`config.mk`:
```
export PLATFORM = asap7
export DESIGN_NAME = mmu_int_ctrl
export DESIGN_NICKNAME = d
export VERILOG_FILES = /design/src/rtl/mmu_int_pkg.sv /design/src/rtl/int_prio_enc.sv /design/src/rtl/mmu_int_ctrl.sv
export SDC_FILE = /design/constraint.sdc
export NUM_CORES = 1
export LEC_CHECK = 0
export BUFFER_PORTS_ARGS = -buffer_cell BUFx4_ASAP7_75t_R
export CELL_PAD_IN_SITES_DETAIL_PLACEMENT = 1
export CELL_PAD_IN_SITES_GLOBAL_PLACEMENT = 1
export CORE_ASPECT_RATIO = 1.1
export CORE_MARGIN = 1.5
export CORE_UTILIZATION = 37
export CORNER = WC
export DETAILED_ROUTE_END_ITERATION = 12
export GPL_TIMING_DRIVEN = 1
export PLACE_DENSITY = 0.81
export SLEW_MARGIN = 20
export SYNTH_ARGS = -nofsm -noshare
export SYNTH_HDL_FRONTEND = slang
export SYNTH_SLANG_ARGS = --single-unit
```
`constraint.sdc`:
```
# times in ps, capacitances in fF
create_clock -name clk -period 410 [get_ports clk]
set_input_delay 82 -clock clk [delete_from_list [all_inputs] [get_ports clk]]
set_output_delay 82 -clock clk [all_outputs]
set_load 5 [all_outputs]
```
`src/rtl/mmu_int_pkg.sv`:
```
// Shared constants for the MMU-mapped interrupt controller: register map,
// FSM state encodings, STATUS bit positions and the default bus width.
package mmu_int_pkg;

    localparam int DATA_W_DEF = 24;

    localparam logic [1:0] ADDR_PEND   = 2'd0;
    localparam logic [1:0] ADDR_MASK   = 2'd1;
    localparam logic [1:0] ADDR_STATUS = 2'd2;
    localparam logic [1:0] ADDR_CTRL   = 2'd3;

    localparam logic [1:0] IDLE = 2'd0;
    localparam logic [1:0] REQ  = 2'd1;
    localparam logic [1:0] SVC  = 2'd2;

    localparam int STAT_REQ_BIT   = 3;
    localparam int STAT_INSVC_BIT = 4;

endpackage

```
`src/rtl/int_prio_enc.sv`:
```
// Fixed-priority encoder: reports the lowest set index of vec and whether any bit is set.
module int_prio_enc #(
    parameter int NUM_SRC = 8
) (
    input  logic [NUM_SRC-1:0] vec,
    output logic               valid,
    output logic [2:0]         idx
);

    // Scan from the top down so the lowest set index is the last one written.
    always_comb begin
        valid = 1'b0;
        idx   = 3'd0;
        for (int i = NUM_SRC - 1; i >= 0; i--) begin
            if (vec[i]) begin
                valid = 1'b1;
                idx   = 3'(i);
            end
        end
    end

endmodule

```
`src/rtl/mmu_int_ctrl.sv`:
```
// Interrupt controller: pending/mask/enable registers, fixed priority, req/ack/EOI handshake.
// Define INT_LEVEL_EN for level-sensitive sources; default is rising-edge capture.
module mmu_int_ctrl
    import mmu_int_pkg::*;
#(
    parameter int NUM_SRC = 8,
    parameter int DATA_W  = DATA_W_DEF
) (
    input  logic              clk,
    input  logic              rst_n,
    input  logic [NUM_SRC-1:0] int_src,
    input  logic              CPU_en_int,
    input  logic              CPU_rw,
    input  logic [1:0]        CPU_addr,
    input  logic [DATA_W-1:0] din_mmu,
    output logic [DATA_W-1:0] dout_mmu,
    output logic              int_req,
    output logic [2:0]        int_id,
    input  logic              int_ack
);

    logic [NUM_SRC-1:0] pend_reg, pend_next;
    logic [NUM_SRC-1:0] mask_reg, mask_next;
    logic               enable_reg, enable_next;
    logic [NUM_SRC-1:0] src_q;
    logic [2:0]         id_q, id_next;
    logic [1:0]         state_reg, state_next;

    logic               wr_stb, eoi, ack_fire, in_service;
    logic [NUM_SRC-1:0] w1c, ack_clr, clr, eligible;
    logic [7:0]         ack_onehot, elig_next_pad;
    logic               enc_valid;
    logic [2:0]         enc_idx;

    assign wr_stb     = CPU_en_int & ~CPU_rw;
    assign eoi        = wr_stb && (CPU_addr == ADDR_STATUS) && (state_reg == SVC);
    assign ack_fire   = int_ack && (state_reg == REQ);
    assign in_service = (state_reg == SVC);
    assign int_req    = (state_reg == REQ);
    assign int_id     = id_q;

    assign w1c        = (wr_stb && CPU_addr == ADDR_PEND) ? din_mmu[NUM_SRC-1:0] : '0;
    assign ack_onehot = 8'd1 << id_q;
    assign ack_clr    = ack_fire ? ack_onehot[NUM_SRC-1:0] : '0;
    assign clr        = w1c | ack_clr;

`ifdef INT_LEVEL_EN
    assign pend_next = int_src;
    logic unused_lvl;
    assign unused_lvl = ^{clr, src_q};
`else
    // A new edge beats any clear landing on the same bit in the same cycle.
    assign pend_next = (pend_reg & ~clr) | (int_src & ~src_q);
`endif

    assign mask_next   = (wr_stb && CPU_addr == ADDR_MASK) ? din_mmu[NUM_SRC-1:0] : mask_reg;
    assign enable_next = (wr_stb && CPU_addr == ADDR_CTRL) ? din_mmu[0] : enable_reg;
    assign eligible    = pend_reg & mask_reg;

    // Look-ahead eligibility so a de-eligibling write drops int_req on the very next cycle.
    always_comb begin
        elig_next_pad = '0;
        elig_next_pad[NUM_SRC-1:0] = pend_next & mask_next & {NUM_SRC{enable_next}};
    end

    int_prio_enc #(.NUM_SRC(NUM_SRC)) u_prio (
        .vec   (eligible),
        .valid (enc_valid),
        .idx   (enc_idx)
    );

    always_comb begin
        state_next = state_reg;
        id_next    = id_q;
        case (state_reg)
            IDLE: begin
                if (enable_reg && enc_valid) begin
                    state_next = REQ;
                    id_next    = enc_idx;
                end
            end
            REQ: begin
                if (int_ack)
                    state_next = SVC;
                else if (!elig_next_pad[id_q])
                    state_next = IDLE;
            end
            SVC: begin
                if (eoi)
                    state_next = IDLE;
            end
            default: state_next = IDLE;
        endcase
    end

    always_ff @(posedge clk or negedge rst_n) begin
        if (!rst_n) begin
            pend_reg   <= '0;
            mask_reg   <= '0;
            enable_reg <= 1'b0;
            src_q      <= '0;
            id_q       <= 3'd0;
            state_reg  <= IDLE;
        end else begin
            pend_reg   <= pend_next;
            mask_reg   <= mask_next;
            enable_reg <= enable_next;
            src_q      <= int_src;
            id_q       <= id_next;
            state_reg  <= state_next;
        end
    end

    always_comb begin
        dout_mmu = '0;
        case (CPU_addr)
            ADDR_PEND:   dout_mmu[NUM_SRC-1:0] = pend_reg;
            ADDR_MASK:   dout_mmu[NUM_SRC-1:0] = mask_reg;
            ADDR_STATUS: begin
                dout_mmu[STAT_INSVC_BIT] = in_service;
                dout_mmu[STAT_REQ_BIT]   = int_req;
                dout_mmu[2:0]            = id_q;
            end
            default:     dout_mmu[0] = enable_reg;
        endcase
    end

    logic unused_din;
    assign unused_din = ^din_mmu;

endmodule

```
Yosys cells after proc, flatten, opt, wreduce, memory -nomap -nowiden
Index checks and enable logic that the tools add are counted.

Bitwise operators: 11. Order comparisons: 1. Muxes and demuxes: 30. Reductions and logical operators: 11. Eq/ne operators: 8. Shift operators: 1.

Operator list (number): $and A8 B8 Y8 (5); $mux W3 (8); $mux W8 (3); $not A8 Y8 (2); $or A8 B8 Y8 (2); $pmux W4 S3 (1); $mux W1 (10); $mux W2 (4); $shl A1 B3 Y8 const A (1); $logic_and A1 B1 Y1 (7); $eq A2 B2 Y1 const B (3); $pmux W2 S3 (1); $pmux W3 S2 (1); $eq A2 B1 Y1 const B (2); $logic_not A2 Y1 (2); $lt A3 B4 Y1 const B (1); $ne A2 B2 Y1 const B (2); $bmux W1 S3 (1); $ne A3 B3 Y1 const B (1); $pmux W1 S3 (1); $reduce_and A3 Y1 (1); $reduce_and A2 Y1 (1); $and A1 B1 Y1 (1); $not A1 Y1 (1).

Register bits: 30. Word-level logic and storage cells: 68.

Depth between registers and ports, before layout
Gate-level depths: netlist of run 1.

Depth in word-level cells: 15. Depth in mapped cells: 8. Gate-level depth less buffers: 6.

By module
A second synthesis of run 1 with hierarchy kept.

Cells, all modules: 228. Area total of the unflattened synthesis: 29.102 µm².

Modules (own cells, without submodules): mmu_int_ctrl (cells an instance 210, instances 1, sequential area each 11.372 µm², area each 27.585 µm²); int_prio_enc (cells an instance 18, instances 1, sequential area each 0.000 µm², area each 1.516 µm²).

Least setup slack after synthesis of run 1
Ideal clock, no wire load.

Path kind: register to register. Start point: register id_q[2], in the netlist int_id[2]. End point: register state_reg[0]. Required time: 398.9 ps. Buffers on the path: 2. Setup time: 11.1 ps. Setup slack: -25.9 ps. Arrival time: 424.8 ps. Cell stages (with the launch flop): 9. Path through: DFFASRHQNx1 BUFx6f OR2x2 OR5x1 OA211x2 BUFx6f AND4x1 OA33x2 AO31x2.

Longest elaborated chain between the ends: 12.

Ends and longest elaborated chain: start, declared (line mmu_int_ctrl.sv:26) `logic [2:0] id_q, id_next;`; start signal, assigned (line mmu_int_ctrl.sv:109) `id_q <= id_next;`; $shl A1 B3 Y8 (line mmu_int_ctrl.sv:43) `assign ack_onehot = 8'd1 << id_q;`; $mux W8 (line mmu_int_ctrl.sv:44) `assign ack_clr = ack_fire ? ack_onehot[NUM_SRC-1:0] : '0;`; $or A8 B8 Y8 (line mmu_int_ctrl.sv:45) `assign clr = w1c | ack_clr;`; $not A8 Y8 (line mmu_int_ctrl.sv:53) `assign pend_next = (pend_reg & ~clr) | (int_src & ~src_q);`; $and A8 B8 Y8 (line mmu_int_ctrl.sv:53); $or A8 B8 Y8 (line mmu_int_ctrl.sv:53); via pend_next[5] (line mmu_int_ctrl.sv:22) `logic [NUM_SRC-1:0] pend_reg, pend_next;`; $and A8 B8 Y8 (2 in a row) (line mmu_int_ctrl.sv:63) `elig_next_pad[NUM_SRC-1:0] = pend_next & mask_next & {NUM_SRC{enable_next}};`; $bmux W1 S3 (line mmu_int_ctrl.sv:85) `else if (!elig_next_pad[id_q])`; $mux W1 (implied by the code) (line mmu_int_ctrl.sv:85); $ne A3 B3 Y1 (no source line); $reduce_and A3 Y1 (no source line); end signal, assigned (line mmu_int_ctrl.sv:110) `state_reg <= state_next;`; end, declared (line mmu_int_ctrl.sv:27) `logic [1:0] state_reg, state_next;`.

The timed path passes the listed nets, and every way through them passes these cells. The select of a mux whose other input is x is not followed. A chain may end at the register's enable or synchronous reset.

Final worst setup path of run 1
Start point: register state_reg[0]. End point: output dout_mmu[3].

Longest elaborated chain between the ends: 2.

Ends and longest elaborated chain: $eq A2 B1 Y1 (line mmu_int_ctrl.sv:39) `assign int_req = (state_reg == REQ);`; $pmux W4 S3 (line mmu_int_ctrl.sv:116) `case (CPU_addr)`; end, declared (line mmu_int_ctrl.sv:16) `output logic [DATA_W-1:0] dout_mmu,`.

No other way between the ends.

==> results of run 1 <==
[layer usage]
layer,vias to the layer above,wire (um)
M1,958,-
M2,1413,284
M3,160,453
M4,32,90
M5,0,36
M6,0,0
M7,-,0
[kinds of logic after synthesis]
| family | after synthesis | synth area share [%] |
|---|---|---|
| AOI/OAI and AO/OA | 49 | 18.7 |
| buffers and inverters | 72 | 15.3 |
| DFF | 30 | 37.4 |
| other | 2 | 0.288 |
| and+or+nand+nor | 89 | 28.2 |
[worst max-delay path by stage]
stage / to / slack (ps)
6_report: dout_mmu[3] / -13
5_1_grt: dout_mmu[3] / -25
4_1_cts: state_reg[0] / -13
3_5_place_dp: state_reg[0] / -30
3_3_place_gp: state_reg[0] / -25
2_1_floorplan: state_reg[0] / -26
[worst reg2reg max path: stages, from the launching register on]
cell and delay [ps]:
DFFASRHQNx1 95, BUFx3 35, BUFx6f 29, NAND2x2 16
OR5x1 71, OA211x2 58, AND4x1 28, OA33x2 62
AO31x2 31
[cell usage after synthesis (2+ instances only)]
cell type     n
OR4x1         2
NOR2x1        5
OA21x2       11
BUFx3         3
OR5x1        14
OA22x2        4
AND3x1        3
OR2x2        10
INVx1        31
DFFASRHQNx1  30
AO32x1        2
AND2x2       17
OAI22x1       3
OA33x2        2
OA211x2      14
INVx2         4
AND4x1        6
AOI21x1       2
AO21x1        9
NAND2x1      20
OR3x1         6
BUFx6f        4
OR2x4         2
BUFx2        29
[power groups by stage]
stage	Clock [mW]	Combinational [mW]	Sequential, mW
after floorplan	0	0.135	0.0946
after global placement	0	0.168	0.0992
after detailed placement	0	0.170	0.0997
after CTS	0.0379	0.194	0.0930
after global routing	0.0398	0.210	0.0942
final	0.0375	0.202	0.0931
[final cells by class]
class	instances	share of cell area, %
sequential	30	28.2
clock buffer	6	1.34
tap	68	4.92
multi-input combinational	138	35.7
timing repair buffer	86	20.7
inverter	35	4.12
tie	46	4.99
[stage by stage]
step,setup slack [ps],instance area [um2],std cells,TNS [ps],hold WS (ps)
after global placement,-24.9,38.0,390,-64.1,101
after detailed placement,-30.4,38.0,390,-75.4,101
after floorplan,-25.9,32.3,286,-25.9,53.8
final,-13.5,40.3,409,-26.8,13.5
after global routing,-25.3,40.3,409,-72.5,8.29
after CTS,-12.6,39.8,407,-23.9,11.6
[what timing repair did]
item / 4_1_cts / 5_1_grt
hold buffers: 0 / 0
setup buffers: 12 / 2
pin swaps: 4 / 5
endpoints found under the setup margin: 10 / 9
gates resized for setup: 20 / 11
==> results.py, run 1 <==
metrics = {
    "synth": {
        "netlist_instances": 242,
        "synthFlopType": "DFFASRHQNx1",
        "synth_area_um2": 30.4,
        "seq_area_frac_synth_pct": 37.4,
        "synthArstFlopShare_pct": 100,
        "synth_top_area_share_pct": 37.4,
        "syn_avg_cell_area_um2": 0.126,
        "synth_top_cells_by_area": "DFFASRHQNx1 (37%), BUFx2 (7.0%), NAND2x1 (5.8%)",
        "synth.distinct_cells": 33,
        "ys_ff_latch": 30,
        "yosysWarnings": 1,
        "synth_area_leader_cell": "DFFASRHQNx1",
    },
    "routing": {
        "ant_nets": 0,
        "drcViolationCount": 0,
        "drt_iter0_drc": 38,
        "viasPerCell": 6.27,
        "drt_wl_total_um": 864,
        "first_pass_iters": 3,
        "routedWlPerCell_um": 2.11,
        "via_count": 2563,
    },
    "floorplanning": {
        "initial_utilization_pct": 38.6,
        "die_w_um": 11.6,
        "die_h_um": 12.5,
        "die-area_um2": 146,
        "io_pins": 67,
        "core_um2": 78.8,
        "placementRows": 34,
    },
    "sta": {
        "skew_ps": 6.51,
        "rsz0062_at_grt": "true",
        "final_max_slew_viol_count": 0,
        "post-route-min-period_ps": 423,
        "tightestPinTransition_ps": 114,
        "hold_violations": 0,
        "slew_headroom_pct": 64.3,
        "fmax_ghz": 2.36,
        "finalWorstSetupSlack_ps": -13.5,
        "min_period_over_period_pct": 103,
        "setup_viol": 2,
    },
    "final_layout": {
        "multi_input_area_um2": 14.4,
        "fillCellCount": 574,
        "regArea_um2": 11.4,
        "diodes": 0,
        "syn2layout_area_growth_pct": 32.6,
        "final_cell_mix": "BUFx2 (39), DFFASRHQNx1 (30), TIEHIx1 (30)",
        "layout.nets": 381,
        "layout-drive-gt1-share_pct": 47.5,
        "fin_util_pct": 51.1,
        "layout_commonest_cell": "BUFx2",
    },
    "pwr": {
        "comb_power_share_pct": 60.7,
        "p_switching_mw": 0.129,
        "pwr-share-clk_pct": 11.3,
        "power_mw": 0.332,
        "swShare_pct": 38.9,
        "powerDensity_nw_per_um2": 8250,
        "p_int_mw": 0.203,
        "peakVddDrop_mv": 2.02,
        "leakage_nw": 412,
        "p_seq_share_pct": 28.0,
    },
    "worst_hold_path": {
        "holdPathEnd": "src_q[3]",
        "hp-class": "in -> reg",
        "hold_start": "int_src[3]",
        "holdPathStages": 1,
    },
    "run_status": {
        "status": "finished with violations",
        "violations": "negative setup slack",
    },
    "setup_path": {
        "r2r_cells": 8,
        "crit_cells": 5,
        "critical_path_class": "reg -> out",
        "critPathLaunch": "state_reg[0]",
        "endpoint_kind": "primary output",
        "worstPathRequired_ps": 328,
        "critPathLaunchType": "register",
        "crit_path_max_fanout": 2,
        "rr_endpoint": "state_reg[0]",
        "r2r-start": "int_id[0]",
        "worst-path-buf-inv": 2,
        "worstPathCellList": "INVx1 -> AND2x4 -> AND3x1 -> AO21x1 -> BUFx6f",
        "slowest_delay_ps": 106,
        "worstPathArrival_ps": 342,
        "r2r_slack_ps": -13,
        "slowest_stage": "DFFASRHQNx1",
        "cp_top_family": "flip-flops",
    },
    "grt": {
        "grt_util_m2_pct": 14.3,
        "grt_first_pass_wirelength_um": 1330,
        "overflow": 0,
        "grt_use_m3_pct": 16.7,
        "use_m4_pct": 2.16,
        "grt_max_degree": 31,
        "top_usage_layer": "M3",
        "grt_usage_pct": 7.36,
        "grt_pass1_vias": 2562,
    },
    "place": {
        "gp_congestion": 0.528,
        "dpl.hpwl_um": 672,
        "port_buffers": 34,
    },
    "clock_network": {
        "cts_buffers": 5,
        "cts.sinks": 30,
        "cts_tree": "built",
        "clock_latency_ps": 75,
        "clk_pin_slew_ps": 43,
        "cts_root_buf": "BUFx2",
        "max-clock-path-buffers": 2,
        "htreeDepth": 2,
    },
    "flow_run": {
        "drv_cap": 0,
    },
}
(Power assumes the default switching activity.)
==> run 2: changes to the inputs <==
--- a/config.mk
+++ b/config.mk
@@ -8,7 +8,7 @@
 export BUFFER_PORTS_ARGS = -buffer_cell BUFx4_ASAP7_75t_R
 export CELL_PAD_IN_SITES_DETAIL_PLACEMENT = 1
 export CELL_PAD_IN_SITES_GLOBAL_PLACEMENT = 1
-export CORE_ASPECT_RATIO = 1.1
+export CORE_ASPECT_RATIO = 1.25
 export CORE_MARGIN = 1.5
 export CORE_UTILIZATION = 37
 export CORNER = WC
==> run 2 against run 1 <==
  * The run still ends with negative setup slack unresolved
  * Non-clock buffer count unchanged
  * Final area is 0.43% lower
  * Register-to-register slack worse by 15 ps
  * Count of clock-buffer cells in the layout is 1 higher
  * Maximum frequency fell by 3.5%
  * Sequential cell count unchanged
  * Sequential share of layout area increased by 0.12 points
  * Hold slack worse by 3.1 ps
  * Setup slack worse by 15 ps
  * Routed wire length down 4.2%
  * Cell count increased by 1.7%
  * Critical path depth rose by 2
  * Largest power group unchanged
  * Highest routed layer unchanged
==> results.py, run 2 (synthesized netlist as in run 1, its figures left out) <==
metrics = {
    "final_layout": {
        "syn2layout_area_growth_pct": 32.0,
        "final_cell_mix": "BUFx2 (43), DFFASRHQNx1 (30), TIEHIx1 (30)",
        "diodes": 0,
        "fin_area_um2": 40.1,
        "layout_commonest_cell": "BUFx2",
        "layout-drive-gt1-share_pct": 47.7,
        "fin_util_pct": 49.9,
        "layout.nets": 381,
    },
    "clock_network": {
        "cts_buffers": 5,
        "max-clock-path-buffers": 2,
        "cts_tree": "built",
        "cts.sinks": 30,
        "htreeDepth": 2,
        "cts_root_buf": "BUFx2",
        "clock_latency_ps": 78,
        "clk_pin_slew_ps": 44,
    },
    "routing": {
        "ant_nets": 0,
        "drt_wl_total_um": 828,
        "via_count": 2576,
        "first_pass_iters": 3,
        "drcViolationCount": 0,
        "routedWlPerCell_um": 1.99,
        "drt_iter0_drc": 48,
        "viasPerCell": 6.19,
    },
    "sta": {
        "min_period_over_period_pct": 107,
        "slew_headroom_pct": 64.3,
        "tightestPinTransition_ps": 114,
        "finalWorstSetupSlack_ps": -28.6,
        "rsz0062_at_grt": "true",
        "final_max_slew_viol_count": 0,
        "setup-tns-final_ps": -85.9,
        "setup_viol": 4,
        "hold_violations": 0,
        "post-route-min-period_ps": 439,
        "worst_hold_slack_ps": 10.4,
        "fmax_ghz": 2.28,
        "skew_ps": 8.18,
    },
    "floorplanning": {
        "placementRows": 37,
        "die_h_um": 13.1,
        "initial_utilization_pct": 37.8,
        "die_w_um": 11.1,
        "die-area_um2": 146,
        "io_pins": 67,
        "core_um2": 80.4,
    },
    "run_status": {
        "violations": "negative setup slack",
        "status": "finished with violations",
    },
    "setup_path": {
        "cp_top_family": "compound AO/OA/AOI/OAI gates",
        "endpoint_kind": "register",
        "critPathLaunchType": "register",
        "worstPathRequired_ps": 485,
        "critical_path_class": "reg -> reg",
        "slowest_delay_ps": 102,
        "slowest_stage": "DFFASRHQNx1",
        "worstPathCellList": "BUFx2 -> OR2x2 -> OR5x1 -> OA211x2 -> AND4x1 -> OA33x2 -> AO31x2",
        "crit_path_max_fanout": 3,
        "worstPathArrival_ps": 514,
        "worst-path-buf-inv": 1,
    },
    "grt": {
        "grt_usage_pct": 7.14,
        "grt_pass1_vias": 2557,
        "grt_util_m2_pct": 13.8,
        "grt_use_m3_pct": 15.8,
        "grt_max_degree": 31,
        "top_usage_layer": "M3",
        "grt_first_pass_wirelength_um": 1320,
        "overflow": 0,
        "use_m4_pct": 2.01,
    },
    "worst_hold_path": {
        "hp-class": "in -> reg",
    },
    "place": {
        "pre_cts_slack_ps": -36.8,
        "dpl.hpwl_um": 670,
        "gp_congestion": 0.525,
        "placed_area_um2": 38.1,
        "port_buffers": 34,
    },
    "flow_run": {
        "drv_cap": 0,
    },
    "pwr": {
        "powerDensity_nw_per_um2": 8050,
        "peakVddDrop_mv": 1.65,
        "leakage_nw": 403,
    },
}
run 2: per-stage QoR:
stage | total power, mW | instances
floorplan | 0.229 | 286
global placement | 0.265 | 397
detailed placement | 0.268 | 397
CTS | 0.316 | 414
global route | 0.335 | 416
finish | 0.323 | 416
run 2: area by class of cell:
class | instances | area [um2]
inverter | 35 | 1.63
tie | 46 | 2.01
multi-input combinational | 138 | 14.4
tap | 74 | 2.16
fill | 602 | 40.2
timing repair buffer | 86 | 8.06
clock buffer | 7 | 0.510
sequential | 30 | 11.4
run 2: layer usage:
metal	vias to the layer above	wire (um)
M7	-	0
M6	0	0
M5	0	30
M4	35	72
M3	173	446
M2	1409	279
M1	959	-
run 2: path summary, 6_finish.rpt:
kind | start | depth (start not counted) | slack [ps] | end
setup / recovery | int_id[0] | 7 | -29 | state_reg[0]
hold / removal | int_src[4] | 1 | 10 | src_q[4]
setup reg to reg | int_id[0] | 7 | -29 | state_reg[0]
hold reg to reg | enable_reg | 2 | 118 | enable_reg
max in group asynchronous | rst_n | 1 | 351 | enable_reg
min in group asynchronous | rst_n | 1 | 18 | src_q[2]
run 2: timing repair:
action | CTS | global route
setup buffers | 10 | 2
pin swaps | 1 | 2
hold buffers | 0 | 0
endpoints found under the setup margin | 9 | 11
resized for setup | 16 | 10
run 2: where the power goes:
group	switching [mW]	internal [mW]
Clock	0.0214	0.0134
Sequential	0.0127	0.0815
Combinational	0.0935	0.100
Total	0.127	0.195
==> run 3: changes to the inputs <==
--- a/config.mk
+++ b/config.mk
@@ -14,8 +14,10 @@
 export CORNER = WC
 export DETAILED_ROUTE_END_ITERATION = 12
 export GPL_TIMING_DRIVEN = 1
-export PLACE_DENSITY = 0.81
+export PLACE_DENSITY = 0.82
 export SLEW_MARGIN = 20
 export SYNTH_ARGS = -nofsm -noshare
 export SYNTH_HDL_FRONTEND = slang
+export SYNTH_HIERARCHICAL = 1
+export SYNTH_MINIMUM_KEEP_SIZE = 0
 export SYNTH_SLANG_ARGS = --single-unit
==> run 3 against run 2 <==
  * The run still ends with negative setup slack unresolved
  * Hold slack improved by 0.44 ps
  * Cell count down 3.8%
  * Register-to-register slack better by 3 ps
  * Critical endpoint is now dout_mmu[3]
==> results.py, run 3 <==
metrics = {
    "synth": {
        "ys_top_cells_by_count": "INVx1 (35), BUFx2 (33), DFFASRHQNx1 (30), OR5x1 (22), NOR2x1 (15)",
        "synthAdderAreaFrac_pct": 0,
        "synth_top_cells_by_area": "DFFASRHQNx1 (39%), OR5x1 (8.8%), BUFx2 (8.3%)",
        "synth_comb_area_leader": "simple AND/OR/NAND/NOR gates",
        "yosysWarnings": 33,
        "yosysMostFrequentCell": "INVx1",
        "netlist_instances": 228,
        "synth.distinct_cells": 31,
        "ys_ff_latch": 30,
        "synth_area_um2": 29.1,
        "synth-compound-area-share_pct": 20.9,
        "seq_area_frac_synth_pct": 39.1,
        "synth_area_leader_cell": "DFFASRHQNx1",
        "synthXorXnorAreaFrac_pct": 0,
        "synth_simple_gate_area_share_pct": 21.4,
        "syn_avg_cell_area_um2": 0.128,
        "synth_top_area_share_pct": 39.1,
        "synthArstFlopShare_pct": 100,
        "synthFlopType": "DFFASRHQNx1",
    },
    "sta": {
        "setup_viol": 9,
        "worst_hold_slack_ps": 10.9,
        "slew_headroom_pct": 65.0,
        "finalWorstSetupSlack_ps": -36.4,
        "final_max_slew_viol_count": 0,
        "rsz0062_at_grt": "true",
        "skew_ps": 8.45,
        "min_period_over_period_pct": 109,
        "hold_violations": 0,
        "fmax_ghz": 2.24,
        "post-route-min-period_ps": 446,
        "tightestPinTransition_ps": 112,
    },
    "run_status": {
        "violations": "negative setup slack",
        "status": "finished with violations",
    },
    "routing": {
        "drt-m2-wl_um": 267,
        "drt_iter0_drc": 81,
        "drcViolationCount": 0,
        "routedWlPerCell_um": 2.01,
        "ant_nets": 0,
        "route.m3.wl_um": 430,
        "wl_m4_um": 74,
        "viasPerCell": 6.42,
        "via_count": 2566,
        "drt_wl_total_um": 804,
        "first_pass_iters": 4,
    },
    "final_layout": {
        "diodes": 0,
        "layout_commonest_cell": "BUFx2",
        "syn2layout_area_growth_pct": 35.3,
        "regArea_um2": 11.4,
        "fin_util_pct": 51.4,
        "layout-drive-gt1-share_pct": 41.2,
        "fillCellCount": 549,
        "multi_input_area_um2": 12.6,
        "layout.nets": 366,
        "final_cell_mix": "BUFx2 (44), INVx1 (33), DFFASRHQNx1 (30), TIEHIx1 (30), BUFx4 (26)",
    },
    "setup_path": {
        "critPathLaunchType": "register",
        "slowest_stage": "DFFASRHQNx1",
        "r2r_cells": 7,
        "worstPathCellList": "BUFx3 -> AND2x4 -> NAND2x1 -> OA21x2 -> OAI22x1 -> BUFx6f",
        "endpoint_kind": "primary output",
        "slowest_delay_ps": 103,
        "r2r_slack_ps": -25,
        "worst-path-buf-inv": 2,
        "critical_path_class": "reg -> out",
        "worstPathArrival_ps": 364,
        "crit_cells": 6,
        "cp_top_family": "flip-flops",
        "worstPathRequired_ps": 328,
        "crit_path_max_fanout": 4,
    },
    "place": {
        "pre_cts_slack_ps": -36.9,
        "gp_congestion": 0.531,
        "dpl.hpwl_um": 601,
        "port_buffers": 34,
    },
    "clock_network": {
        "clock_latency_ps": 76,
        "clk_pin_slew_ps": 47,
        "htreeDepth": 2,
        "cts_tree": "built",
        "cts.sinks": 30,
        "cts_root_buf": "BUFx2",
        "cts_buffers": 5,
        "max-clock-path-buffers": 2,
        "cts_hold_buffers": 0,
    },
    "pwr": {
        "powerDensity_nw_per_um2": 8590,
        "peakVddDrop_mv": 2.09,
        "leakage_nw": 401,
    },
    "grt": {
        "grt_pass1_vias": 2469,
        "grt_first_pass_wirelength_um": 1230,
        "overflow": 0,
        "grt_usage_pct": 6.74,
        "grt_max_degree": 31,
    },
    "flow_run": {
        "drv_cap": 0,
    },
    "floorplanning": {
        "placementRows": 36,
        "initial_utilization_pct": 38.0,
        "io_pins": 67,
        "die_h_um": 12.9,
        "die_w_um": 10.9,
        "die-area_um2": 141,
        "core_um2": 76.6,
    },
    "worst_hold_path": {
        "holdPathStages": 1,
        "hp-class": "in -> reg",
    },
}
## run 3: layer usage
| layer | track usage, % | share of wire [%] |
|---|---|---|
| M2 | 13.4 | 33 |
| M3 | 15.3 | 53 |
| M4 | 1.51 | 9.2 |
| M5 | 2.26 | 3.9 |
| M6 | 0 | 0 |
| M7 | 0 | 0 |
## run 3: cell type report
cell class / instances / area share [%]
inverter: 39 / 4.81
tap: 72 / 5.33
multi-input combinational: 116 / 32.0
timing repair buffer: 89 / 21.8
tie: 46 / 5.11
sequential: 30 / 28.9
clock buffer: 8 / 2.07
## run 3: worst reg2reg max path: cells and delay by family (launching register included)
kind	cells	stage delay (ps)
flops	1	111
compound gates	4	181
buf+inv	2	79
simple gates	1	66
## run 3: power by group
part           leakage [nW]  switching [mW]  internal (mW)
logic                   310          0.0983          0.102
registers              78.1         0.00978         0.0790
clock network          13.2          0.0231         0.0259
total                   401           0.131          0.207
## run 3: worst paths after layout
check,startpoint,to
worst max-delay path,state_reg[1],dout_mmu[3]
worst min-delay path,int_src[5],src_q[5]
worst max register to register,state_reg[0],state_reg[0]
worst min register to register,src_q[5],pend_reg[5]
max in group asynchronous,rst_n,int_id[2]
min in group asynchronous,rst_n,mask_reg[5]
## run 3: cells by family (layout without fill, tap and decap cells)
kind of cell           count (synthesis)  after routing
buffers and inverters                 80            136
other                                  2             46
flip-flops                            30             30
AO/OA/AOI/OAI                         54             54
AND/OR/NAND/NOR                       62             62
## run 3: per-stage QoR
| stage | area, um2 | cells | setup TNS (ps) | power [mW] |
|---|---|---|---|---|
| 2_1_floorplan | 31.1 | 272 | -43.6 | 0.214 |
| 3_3_place_gp | 36.5 | 376 | -108 | 0.253 |
| 3_5_place_dp | 36.5 | 376 | -135 | 0.255 |
| 4_1_cts | 38.5 | 394 | -177 | 0.322 |
| 5_1_grt | 39.4 | 400 | -295 | 0.349 |
| 6_report | 39.4 | 400 | -198 | 0.338 |
## run 3: what timing repair did
item	in CTS	in global routing
setup buffers	10	6
endpoints found under the setup margin	10	11
pin swaps	4	6
resized for setup	18	9
